**config.mk**
```make
export PLATFORM = ihp-sg13g2
export DESIGN_NAME = interval_timer_ctrl
export DESIGN_NICKNAME = d
export VERILOG_FILES = /design/src/rtl/timer_pkg.sv /design/src/rtl/timer_prescaler.sv /design/src/rtl/interval_timer_ctrl.sv
export SDC_FILE = /design/constraint.sdc
export NUM_CORES = 1
export LEC_CHECK = 0
export ABC_AREA = 1
export BUFFER_PORTS_ARGS = -buffer_cell sg13g2_buf_2
export CAP_MARGIN = 15
export CORE_MARGIN = 20
export CORE_UTILIZATION = 50
export DETAILED_ROUTE_END_ITERATION = 16
export PLACE_DENSITY = 0.88
export REMOVE_ABC_BUFFERS = 1
export SYNTH_ARGS = -nofsm -noshare
export SYNTH_HDL_FRONTEND = slang
export SYNTH_SLANG_ARGS = --single-unit
```
**constraint.sdc**
```tcl
create_clock -name clk -period 1 [get_ports clk]
set_input_delay 0.1 -clock clk [delete_from_list [all_inputs] [get_ports clk]]
set_output_delay 0.1 -clock clk [all_outputs]
set_load 0.01 [all_outputs]
```
**src/rtl/timer_pkg.sv**
```systemverilog
// timer_pkg: shared states, modes and prescaler width for the interval timer
package timer_pkg;
  typedef enum logic [1:0] {IDLE, RUN, PAUSED, DONE} timer_state_e;
  typedef enum logic {ONESHOT = 1'b0, PERIODIC = 1'b1} timer_mode_e;
  localparam int PRESCALE_W = 8;
endpackage

```
**src/rtl/timer_prescaler.sv**
```systemverilog
// timer_prescaler: strobes en once every limit+1 running cycles
module timer_prescaler
  import timer_pkg::*;
(
  input  logic                  clk,
  input  logic                  rst,
  input  logic                  clr,
  input  logic                  run,
  input  logic [PRESCALE_W-1:0] limit,
  output logic                  en
);
  logic [PRESCALE_W-1:0] cnt;
  assign en = run && cnt == limit;
  always_ff @(posedge clk) begin
    if (rst || clr) cnt <= '0;
    else if (run) cnt <= en ? '0 : cnt + 1'b1;
  end
endmodule

```
**src/rtl/interval_timer_ctrl.sv**
```systemverilog
// interval_timer_ctrl: programmable periodic/one-shot interval timer with config handshake
// Define TIMER_PRESCALE_EN to add the cfg_prescale input and the count prescaler.
module interval_timer_ctrl
  import timer_pkg::*;
#(
  parameter int WIDTH = 8
) (
  input  logic                  clk,
  input  logic                  rst,
  input  logic                  cfg_valid,
  output logic                  cfg_ready,
  input  logic [WIDTH-1:0]      cfg_period,
  input  logic                  cfg_periodic,
`ifdef TIMER_PRESCALE_EN
  input  logic [PRESCALE_W-1:0] cfg_prescale,
`endif
  input  logic                  start,
  input  logic                  stop,
  input  logic                  pause,
  output logic                  busy,
  output logic [WIDTH-1:0]      count,
  output logic                  tick,
  output logic                  done,
  output logic [WIDTH-1:0]      tick_count
);
  timer_state_e state, state_d;
  timer_mode_e mode_q;
  logic [WIDTH-1:0] period_q;
  logic hs, go, run, en, term;
  assign cfg_ready = state == IDLE || state == DONE;
  assign busy = !cfg_ready;
  assign hs = cfg_valid && cfg_ready;
  assign go = start && cfg_ready;
  assign run = state == RUN && !stop && !pause;
  assign term = run && en && count == period_q;
`ifdef TIMER_PRESCALE_EN
  logic [PRESCALE_W-1:0] prescale_q;
  timer_prescaler u_prescaler (
    .clk   (clk),
    .rst   (rst),
    .clr   (go || stop || pause),
    .run   (run),
    .limit (prescale_q),
    .en    (en)
  );
`else
  assign en = 1'b1;
`endif
  always_comb begin
    state_d = go ? RUN
      : busy && stop ? IDLE
      : state == RUN && pause ? PAUSED
      : state == PAUSED && !pause ? RUN
      : term && mode_q == ONESHOT ? DONE
      : state;
  end
  always_ff @(posedge clk) begin
    if (rst) state <= IDLE;
    else state <= state_d;
  end
  always_ff @(posedge clk) begin
    if (rst) begin
      period_q   <= '0;
      mode_q     <= ONESHOT;
      count      <= '0;
      tick       <= 1'b0;
      done       <= 1'b0;
      tick_count <= '0;
`ifdef TIMER_PRESCALE_EN
      prescale_q <= '0;
`endif
    end else begin
      if (hs) begin
        period_q <= cfg_period;
        mode_q   <= timer_mode_e'(cfg_periodic);
`ifdef TIMER_PRESCALE_EN
        prescale_q <= cfg_prescale;
`endif
      end
      tick       <= term;
      count      <= go || (busy && stop) || term ? '0 : run && en ? count + 1'b1 : count;
      tick_count <= go ? '0 : term ? tick_count + 1'b1 : tick_count;
      done       <= go || hs ? 1'b0 : term && mode_q == ONESHOT ? 1'b1 : done;
    end
  end
endmodule

```
==> results of run 1 <==
flip-flops by register name, indices dropped and copies added (netlist names):
name,flops
count,8
period_q,8
tick_count,8
state,2
done,1
mode_q,1
tick,1
where the power goes:
group | internal, W | switching (W) | total (W)
combinational | 0.000149 | 0.000174 | 0.000324
sequential | 0.00163 | 0.0000232 | 0.00165
clock | 0.000337 | 0.000290 | 0.000628
total | 0.00211 | 0.000488 | 0.00260
layout by cell type, fill, tap and decap left out:
cell type | synthesis | layout
nand2_2 | 11 | 14
a221oi_1 | 1 | 1
inv_2 | 0 | 3
and3_1 | 1 | 1
nand3_1 | 6 | 6
nand4_1 | 1 | 1
dfrbpq_1 | 29 | 21
xor2_1 | 8 | 8
dfrbpq_2 | 0 | 8
inv_1 | 24 | 23
buf_8 | 0 | 6
buf_1 | 3 | 44
a21oi_2 | 1 | 9
o21ai_1 | 12 | 12
nor3_2 | 1 | 3
a21oi_1 | 24 | 16
xnor2_1 | 11 | 11
inv_8 | 1 | 1
tiehi | 1 | 29
buf_4 | 1 | 12
a21o_1 | 1 | 1
nand2_1 | 25 | 22
nor4_1 | 2 | 2
nor2_1 | 14 | 10
a22oi_1 | 2 | 2
nor2b_1 | 1 | 1
nor3_1 | 6 | 4
inv_4 | 2 | 3
nand2b_1 | 2 | 2
buf_2 | 0 | 38
nor2_2 | 3 | 7
metrics by stage:
| step | total power (W) | util, % | hold slack (ns) | setup slack, ns |
|---|---|---|---|---|
| 2_1_floorplan | 0.00179 | - | 0.182 | -0.270 |
| 3_5_place_dp | 0.00190 | 67.7 | 0.290 | -0.0755 |
| 4_1_cts | 0.00253 | 72.0 | 0.0682 | -0.0449 |
| 5_1_grt | 0.00269 | 76.7 | 0.0644 | -0.183 |
| 6_report | 0.00260 | 76.7 | 0.0825 | -0.102 |
| 3_3_place_gp | 0.00189 | 67.7 | 0.281 | -0.0198 |
what timing repair did:
action,CTS,global route
pin swaps,6,18
gates cloned,0,0
setup endpoints to repair,16,30
setup buffers,8,13
gates resized for setup,8,33
worst paths after layout:
check	from	to	depth (start not counted)
hold reg to reg	done$_SDFFE_PP0P_	done$_SDFFE_PP0P_	2
hold / removal	pause	state[0]$_SDFFE_PP0P_	2
setup / recovery	state[1]$_SDFFE_PP0P_	count[6]$_SDFFE_PP0P_	8
setup reg to reg	state[1]$_SDFFE_PP0P_	count[6]$_SDFFE_PP0P_	8
worst max-delay path, stage by stage (launching register included):
cell      delay (ns)
dfrbpq_2        0.19
inv_4           0.03
nand2_2         0.06
buf_1           0.10
nor3_2          0.16
buf_1           0.12
buf_1           0.14
nand2_1         0.10
a21oi_2         0.09
cells in the mapped netlist (6+ instances only):
| cell type | instances | area (sq um) |
|---|---|---|
| o21ai_1 | 12 | 109 |
| xnor2_1 | 11 | 160 |
| nand3_1 | 6 | 54.4 |
| a21oi_1 | 24 | 218 |
| inv_1 | 24 | 131 |
| dfrbpq_1 | 29 | 1420 |
| nand2_1 | 25 | 181 |
| nor3_1 | 6 | 54.4 |
| nand2_2 | 11 | 120 |
| xor2_1 | 8 | 116 |
| nor2_1 | 14 | 102 |
metal layers:
layer,wire [um],up-vias,track usage [%]
Metal1,-,883,-
Metal2,3550,764,15.3
Metal3,2980,94,9.81
Metal4,603,0,0
Metal5,0,-,0
cell type report:
class | instances | area (sq um) | area share [%]
Tie cell | 29 | 210 | 5.00
Timing Repair Buffer | 91 | 849 | 20.2
Sequential cell | 29 | 1440 | 34.1
Multi-Input combinational cell | 133 | 1380 | 32.9
Inverter | 27 | 181 | 4.31
Clock inverter | 3 | 16.3 | 0.388
Clock buffer | 9 | 131 | 3.11
cells by family after synthesis:
| logic type | Yosys count | synth area share, % |
|---|---|---|
| xor gates and xnor gates | 19 | 9.40 |
| buffers and inverters | 31 | 7.05 |
| AOI/OAI and AO/OA | 41 | 13.3 |
| DFF | 29 | 48.4 |
| and+or+nand+nor | 73 | 21.6 |
| other | 1 | 0.247 |
==> metrics.yaml, run 1 <==
timing:
  final.min_clock_period_ns: 1.10
  fmax_ghz: 0.907
  finalHoldViolCount: 0
  finalSetupViolations: 29
  fin_setup_tns_ns: -1.75
  fanout_violations: 0
  slew_headroom_pct: 88.4
  finalCritPeriodShare_pct: 110
  setup_slack_ns: -0.102
  clock_skew_ns: 0.00604
  rsz0062_at_grt: "yes"
  slew_violations: 0
  worstMarginPinSlew_ns: 0.292
critical_path:
  critPathKind: "flip-flop to flip-flop"
  cp_max_fo: 5
  reg2reg_slack_ns: -0.10
  startpoint_type: "flip-flop"
  end_kind: "flip-flop"
  required_ns: 1.09
  cp_data_arrival_time_ns: 1.19
place:
  gp_congestion: 0.505
  portBuffers: 34
  hpwl_mm: 4.54
  placed_cell_area_sq_mm: 0.00371
  place_inst: 288
finish:
  num-nets-final: 335
  drive_above_1_share_pct: 32.4
  area_growth_pct: 43.4
  fin_area_sq_mm: 0.00421
  instances_no_fill: 321
  n_antenna_cell: 0
  fill_cells: 220
logic_synthesis:
  synthFlopType: "dfrbpq_1"
  synthCells: 194
  ys_warn_count: 1
  synth_seq_cells: 29
  yosysSeqAreaShare_pct: 48.4
  yosys.cell_types.count: 27
  synth.avg_cell_area_sq_um: 15.1
  syn_area_sq_mm: 0.00293
flow_run:
  drv_cap: 0
die:
  die_height_um: 117
  initial_utilization_pct: 53.5
  num_io_pins: 35
  die_w_um: 117
  die_area_sq_mm: 0.0136
  row_count: 19
  tapCellCount: 0
  core-area_sq_mm: 0.00548
detailed_routing:
  routed-via-count: 1741
  postRouteAntennaNets: 0
  drt_iter0_drc: 196
  finalWirelength_mm: 7.13
  firstDrtPassIters: 4
  vias_per_cell: 5.42
  wl_per_cell_um: 22.2
  drc: 0
grt:
  grt_use_total_pct: 6.11
  grt_first_pass_wirelength_mm: 9.21
  grt_max_degree: 9
  antenna_found_initial: 0
  grt_pass1_vias: 1607
  overflow: 0
clock_network:
  cts_buffer_depth: 2
  clkTransAtPathRegs_ns: 0.04
  cts_buffers: 9
  cts_tree: "done"
  htree_levels: 3
  root_buffer: "buf_4"
  cts.sinks: 29
  postCtsHoldBufs: 0
  clk_latency_ns: 0.22
power:
  p_leak_nw: 112
  vdd_drop_max_v: 0.0209
  p_per_area_mw_per_mm2: 618
run_status:
  outcome: "finished with violations"
  violations: "negative setup slack"
hold_path:
  hold_path_class: "primary input to flip-flop"
No activity file was read; power rests on OpenSTA's default activity.
==> inputs of run 2 (changes only) <==
--- a/config.mk
+++ b/config.mk
@@ -13,6 +13,7 @@
 export DETAILED_ROUTE_END_ITERATION = 16
 export PLACE_DENSITY = 0.88
 export REMOVE_ABC_BUFFERS = 1
+export SKIP_LAST_GASP = 1
 export SYNTH_ARGS = -nofsm -noshare
 export SYNTH_HDL_FRONTEND = slang
 export SYNTH_SLANG_ARGS = --single-unit
==> run 2 against run 1 <==
Compared with the run above:
- the run still ends with negative setup slack unresolved
- clock-buffer cell count unchanged
- register-to-register slack about the same
- sequential share of layout area up 0.12 points
- non-clock buffer count unchanged
- worst setup slack better by 0.0072 ns
- critical path depth up 2
- combinational power down 1%
- sequential power about the same
- first-iteration DRC count down 8.7%
- via count down 2.9%
- flip-flop and latch count unchanged
- largest cell class unchanged
==> metrics.yaml, run 2 (synthesis gave the netlist of run 1 again) <==
run_status:
  outcome: "finished with violations"
  violations: "negative setup slack"
power:
  power.total_w: 0.00260  # +0.15%
  vdd_drop_max_v: 0.0274  # +31%
  p_per_area_mw_per_mm2: 621  # +0.49%
  p_leak_nw: 113  # +0.87%
critical_path:
  end_kind: "flip-flop"
  cp_max_fo: 4  # -1
  r2r-end: "count[6]$_SDFFE_PP0P_"
  slowest_delay_ns: 0.19  # about the same
  crit_path_cell_trace: "inv_4, nand2_2, inv_4, nand3_1, nor2_1, nand3_1, buf_1, nand2_2, buf_2, a21oi_2"
  cp_data_arrival_time_ns: 1.19  # about the same
  startpoint_type: "flip-flop"
  ff2ff_path_depth: 10  # +2
  reg2reg_slack_ns: -0.1  # about the same
  cp-startpoint: "state[1]$_SDFFE_PP0P_"
  required_ns: 1.09  # about the same
  cp_slowest_cell: "dfrbpq_2"
  r2r-start: "state[1]$_SDFFE_PP0P_"
  cp-endpoint: "count[6]$_SDFFE_PP0P_"
  critPathKind: "flip-flop to flip-flop"
place:
  hpwl_mm: 4.54  # unchanged
  place_ws_ns: -0.0755  # unchanged
  portBuffers: 34  # unchanged
  gp_congestion: 0.505  # unchanged
timing:
  slew_violations: 0  # unchanged
  rsz0062_at_grt: "yes"
  setup_slack_ns: -0.0951  # +0.00721 ns
  worstMarginPinSlew_ns: 0.269  # -0.0229 ns
  fmax_ghz: 0.913  # +0.66%
  finalSetupViolations: 28  # -3.4%
  finalHoldViolCount: 0  # unchanged
  clock_skew_ns: 0.00895  # +0.00291 ns
  finalCritPeriodShare_pct: 110  # -0.72 points
  slew_headroom_pct: 89.3  # +0.91 points
  fanout_violations: 0  # unchanged
  final.min_clock_period_ns: 1.10  # -0.00721 ns
finish:
  num-nets-final: 335  # unchanged
  drive_above_1_share_pct: 31.5  # -0.93 points
  n_antenna_cell: 0  # unchanged
  top_regs: "count: 8 flops, period_q: 8 flops, tick_count: 8 flops"
  area_growth_pct: 42.9
  final_cell_mix: "buf_1, buf_2, tiehi"
  layout_commonest_cell: "buf_1"
hold_path:
  hold_path_class: "primary input to flip-flop"
grt:
  grt_use_total_pct: 6.11  # unchanged
  antenna_found_initial: 0  # unchanged
  grt_first_pass_wirelength_mm: 9.21  # unchanged
  grt_pass1_vias: 1607  # unchanged
  overflow: 0  # unchanged
  grt_max_degree: 9  # unchanged
clock_network:
  cts_buffer_depth: 2  # unchanged
  cts_tree: "done"
  root_buffer: "buf_4"
  htree_levels: 3  # unchanged
  cts_buffers: 9  # unchanged
  clk_latency_ns: 0.22  # about the same
  cts.sinks: 29  # unchanged
  clkTransAtPathRegs_ns: 0.04  # about the same
die:
  initial_utilization_pct: 53.5  # unchanged
  row_count: 19  # unchanged
  tapCellCount: 0  # unchanged
  num_io_pins: 35  # unchanged
  die_w_um: 117  # unchanged
  die_area_sq_mm: 0.0136  # unchanged
  core-area_sq_mm: 0.00548  # unchanged
  die_height_um: 117  # unchanged
detailed_routing:
  routed-via-count: 1691  # -2.9%
  postRouteAntennaNets: 0  # unchanged
  drt_iter0_drc: 179  # -8.7%
  wl_per_cell_um: 21.4  # -3.5%
  firstDrtPassIters: 4  # unchanged
  vias_per_cell: 5.27  # -2.9%
  finalWirelength_mm: 6.88  # -3.5%
  drc: 0  # unchanged
flow_run:
  drv_cap: 0  # unchanged
-- run 2: cell types whose count changed in the layout (fill, tap and decap cells not counted) --
cell,before,now
a21oi_1,16,18
a21oi_2,9,7
nand2_1,22,23
nand2_2,14,13
-- run 2: layer usage --
metal	vias up	track usage, %	wire length, um
Metal1	880	-	-
Metal2	735	15.3	3500
Metal3	76	9.81	2860
Metal4	0	0	523
Metal5	-	0	0
-- run 2: repair_timing --
action / in CTS / in global routing
setup buffers: 8 / 13
resized for setup: 7 / 31
hold buffers: 0 / 0
endpoints found under the hold margin: 0 / 0
setup endpoints to repair: 16 / 30
pin swaps: 6 / 17
-- run 2: worst min path at each step --
stage	slack [ns]	end	from	depth (start not counted)
after detailed placement	0.29	period_q[6]$_SDFFE_PP0P_	period_q[6]$_SDFFE_PP0P_	2
after global routing	0.07	period_q[3]$_SDFFE_PP0P_	cfg_period[3]	3
final	0.08	period_q[0]$_SDFFE_PP0P_	cfg_period[0]	3
after global placement	0.28	done$_SDFFE_PP0P_	done$_SDFFE_PP0P_	2
after CTS	0.07	state[0]$_SDFFE_PP0P_	pause	2
after floorplan	0.18	state[0]$_SDFFE_PP0P_	pause	1
-- run 2: report_power, final --
group          internal (W)  switching [W]
combinational      0.000149       0.000171
clock              0.000337       0.000298
sequential          0.00163      0.0000225
total               0.00211       0.000492
-- run 2: stage by stage --
step	util (%)	TNS [ns]	area [sq um]	hold slack (ns)	std cells
4_1_cts	71.9	-0.333	3940	0.0682	308
3_3_place_gp	67.7	-0.0479	3710	0.281	288
3_5_place_dp	67.7	-0.436	3710	0.290	288
6_report	76.5	-1.51	4190	0.0847	321
5_1_grt	76.5	-3.65	4190	0.0661	321
2_1_floorplan	-	-3.80	3100	0.182	218
-- run 2: layout make-up --
| cell class | instances | area [sq um] |
|---|---|---|
| Sequential cell | 29 | 1440 |
| Clock buffer | 9 | 131 |
| Multi-Input combinational cell | 133 | 1370 |
| Tie cell | 29 | 210 |
| Inverter | 27 | 181 |
| Clock inverter | 3 | 16.3 |
| Timing Repair Buffer | 91 | 849 |
| Fill cell | 218 | 1290 |
-- run 2: critical path, delay by kind of cell, from the launching register on --
family / cells / cell delay [ns]
flops: 1 / 0.19
buf+inv: 4 / 0.30
simple gates: 5 / 0.44
compound gates: 1 / 0.05
==> inputs of run 3 (changes only) <==
--- a/config.mk
+++ b/config.mk
@@ -12,7 +12,6 @@
 export CORE_UTILIZATION = 50
 export DETAILED_ROUTE_END_ITERATION = 16
 export PLACE_DENSITY = 0.88
-export REMOVE_ABC_BUFFERS = 1
 export SKIP_LAST_GASP = 1
 export SYNTH_ARGS = -nofsm -noshare
 export SYNTH_HDL_FRONTEND = slang
==> run 3 against run 2 <==
Compared with the run above:
- the run still ends with negative setup slack unresolved
- flip-flop and latch count did not move
- sequential power barely moved
- sequential share of layout area rose by 0.092 points
- routed wire length rose by 8.8%
- clock-buffer cell count did not move
- final cell count fell by 0.93%
- clock skew fell by 0.0036 ns
- die area did not move
- combinational power fell by 2%
- first-iteration DRC count fell by 11%
- worst hold slack got worse by 0.026 ns
- global-route usage rose by 0.18 points
- largest power group unchanged
==> metrics.yaml, run 3 (synthesis gave the netlist of run 1 again) <==
run_status:
  outcome: "finished with violations"
  violations: "negative setup slack"
clock_network:
  clk_latency_ns: 0.22  # about the same
  cts.sinks: 29  # unchanged
  cts_tree: "done"
  cts_buffer_depth: 2  # unchanged
  clkTransAtPathRegs_ns: 0.04  # about the same
  cts_buffers: 9  # unchanged
  postCtsHoldBufs: 0  # unchanged
  root_buffer: "buf_4"
  htree_levels: 3  # unchanged
place:
  gp_congestion: 0.497  # -1.5%
  place_ws_ns: -0.101  # -0.0260 ns
  placed_cell_area_sq_mm: 0.00373  # +0.44%
  portBuffers: 34  # unchanged
  hpwl_mm: 4.54  # +0.12%
detailed_routing:
  metal2_length_mm: 4.02  # +15%
  drt_iter0_drc: 160  # -11%
  routed-via-count: 1782  # +5.4%
  firstDrtPassIters: 4  # unchanged
  postRouteAntennaNets: 0  # unchanged
  finalWirelength_mm: 7.49  # +8.8%
  dr_wl_metal3_mm: 2.85  # -0.42%
  drc: 0  # unchanged
  wl_per_cell_um: 23.6  # +9.9%
  metal4_length_um: 619  # +18%
  vias_per_cell: 5.60  # +6.4%
  top_layer_used: "Metal5"
timing:
  finalSetupViolations: 27  # -3.6%
  final.min_clock_period_ns: 1.16  # +0.0601 ns
  worstMarginPinSlew_ns: 0.240  # -0.0290 ns
  finalHoldViolCount: 0  # unchanged
  slew_violations: 0  # unchanged
  clock_skew_ns: 0.00531  # -0.00364 ns
  slew_headroom_pct: 90.4  # +1.2 points
  rsz0062_at_grt: "yes"
  finalCritPeriodShare_pct: 116  # +6.0 points
  setup_slack_ns: -0.155  # -0.0601 ns
  fmax_ghz: 0.866  # -5.2%
  fanout_violations: 0  # unchanged
die:
  num_io_pins: 35  # unchanged
  row_count: 19  # unchanged
  tapCellCount: 0  # unchanged
  die_area_sq_mm: 0.0136  # unchanged
  initial_utilization_pct: 53.5  # unchanged
  core-area_sq_mm: 0.00548  # unchanged
  die_w_um: 117  # unchanged
  die_height_um: 117  # unchanged
critical_path:
  r2r-start: "tick_count[1]$_SDFFE_PP0P_"
  critPathKind: "flip-flop to flip-flop"
  crit_path_cell_trace: "nand2_1, nor2b_1, nand2_1, nor2_1, xnor2_1, nand2_2, a21oi_1"
  crit_buf_inv: 0  # -4
  required_ns: 1.10  # about the same
  r2r-end: "tick_count[5]$_SDFFE_PP0P_"
  cp_data_arrival_time_ns: 1.25  # +0.06 ns
  reg2reg_slack_ns: -0.16  # -0.06 ns
  startpoint_type: "flip-flop"
  critPathTopFamily: "simple AND/OR/NAND/NOR gates"
  cp_max_fo: 3  # -1
  cp_common_cell: "nand2_1"
  end_kind: "flip-flop"
  ff2ff_path_depth: 7  # -3
  slowest_delay_ns: 0.18  # about the same
  cp_slowest_cell: "dfrbpq_1"
finish:
  top_regs: "count: 8 flops, period_q: 8 flops, tick_count: 8 flops"
  layout_commonest_cell: "buf_2"
  n_antenna_cell: 0  # unchanged
  drive_above_1_share_pct: 32.4  # +0.93 points
  area_growth_pct: 42.1
  fin_area_sq_mm: 0.00417  # -0.52%
  num-nets-final: 332  # -0.90%
  utilization_pct: 76.1  # -0.40 points
  final_cell_mix: "buf_2, buf_1, tiehi"
hold_path:
  hold_depth: 2  # -1
  hold_end: "state[0]$_SDFFE_PP0P_"
  worstHoldStart: "pause"
  hold_path_class: "primary input to flip-flop"
grt:
  grt_use_total_pct: 6.29  # +0.18 points
  overflow: 0  # unchanged
  grt_pass1_vias: 1608  # +0.062%
  grt_first_pass_wirelength_mm: 9.53  # +3.5%
  antenna_found_initial: 0  # unchanged
  grt_max_degree: 9  # unchanged
power:
  switchingPower_w: 0.000505  # +2.7%
  seq_power_share_pct: 63.4  # about the same
  vdd_drop_max_v: 0.00425  # -84%
  pwr-share-comb_pct: 12.1  # -0.2 points
  switching_share_pct: 19.4  # +0.53 points
  p_int_w: 0.00210  # -0.73%
  power.total_w: 0.00260  # about the same
  p_leak_nw: 115  # +1.8%
  clock_power_share_pct: 24.5  # about the same
  p_per_area_mw_per_mm2: 624  # +0.44%
flow_run:
  drv_cap: 0  # unchanged
-- run 3: changes by cell type in the layout (fill, tap and decap cells not counted), sizes merged --
cell | previous run | this run
buf | 100 | 97
-- run 3: stage by stage --
stage | hold slack [ns] | setup TNS, ns | instances
floorplan | 0.181 | 0 | 222
global placement | 0.282 | -0.0219 | 291
detailed placement | 0.288 | -0.379 | 291
CTS | 0.0574 | -0.268 | 312
global route | 0.0485 | -4.10 | 318
finish | 0.0584 | -2.39 | 318
-- run 3: worst reg2reg max path, stage delays in order, from the launching register on --
cell,delay (ns)
dfrbpq_1,0.18
nand2_1,0.14
nor2b_1,0.15
nand2_1,0.15
nor2_1,0.14
xnor2_1,0.13
nand2_2,0.07
a21oi_1,0.07
-- run 3: layout make-up --
| cell class | instances | area, sq um |
|---|---|---|
| clock buffers | 9 | 131 |
| clock inverters | 3 | 16.3 |
| fillers | 215 | 1310 |
| inverters | 27 | 172 |
| multi-input cells | 133 | 1400 |
| flip-flops and latches | 29 | 1430 |
| tie cells | 29 | 210 |
| repair buffers | 88 | 806 |
-- run 3: repair_timing --
| action | CTS | global route |
|---|---|---|
| gates resized for setup | 17 | 24 |
| setup buffers | 9 | 6 |
| pin swaps | 8 | 13 |
| endpoints found under the setup margin | 16 | 29 |
-- run 3: worst max-delay path by stage --
| stage | from | to | slack, ns | depth (start not counted) |
|---|---|---|---|---|
| 3_3_place_gp | state[0]$_SDFFE_PP0P_ | count[2]$_SDFFE_PP0P_ | -0.01 | 7 |
| 4_1_cts | state[1]$_SDFFE_PP0P_ | count[3]$_SDFFE_PP0P_ | -0.04 | 10 |
| 2_1_floorplan | state[0]$_SDFFE_PP0P_ | tick_count[0]$_SDFFE_PP0P_ | 0.007 | 8 |
| 3_5_place_dp | state[0]$_SDFFE_PP0P_ | count[4]$_SDFFE_PP0P_ | -0.10 | 7 |
| 5_1_grt | tick_count[1]$_SDFFE_PP0P_ | tick_count[5]$_SDFFE_PP0P_ | -0.24 | 7 |
| 6_report | tick_count[1]$_SDFFE_PP0P_ | tick_count[5]$_SDFFE_PP0P_ | -0.16 | 7 |
-- run 3: power groups by stage --
stage	registers, W	clock network (W)	logic (W)
finish	0.00165	0.000638	0.000315
global route	0.00165	0.000688	0.000340
CTS	0.00164	0.000640	0.000256
detailed placement	0.00166	0	0.000235
global placement	0.00166	0	0.000228
floorplan	0.00166	0	0.000136
-- run 3: layer usage --
metal,vias up,global-route usage [%]
Metal1,872,-
Metal2,817,16.9
Metal3,91,9.24
Metal4,2,0
Metal5,-,0
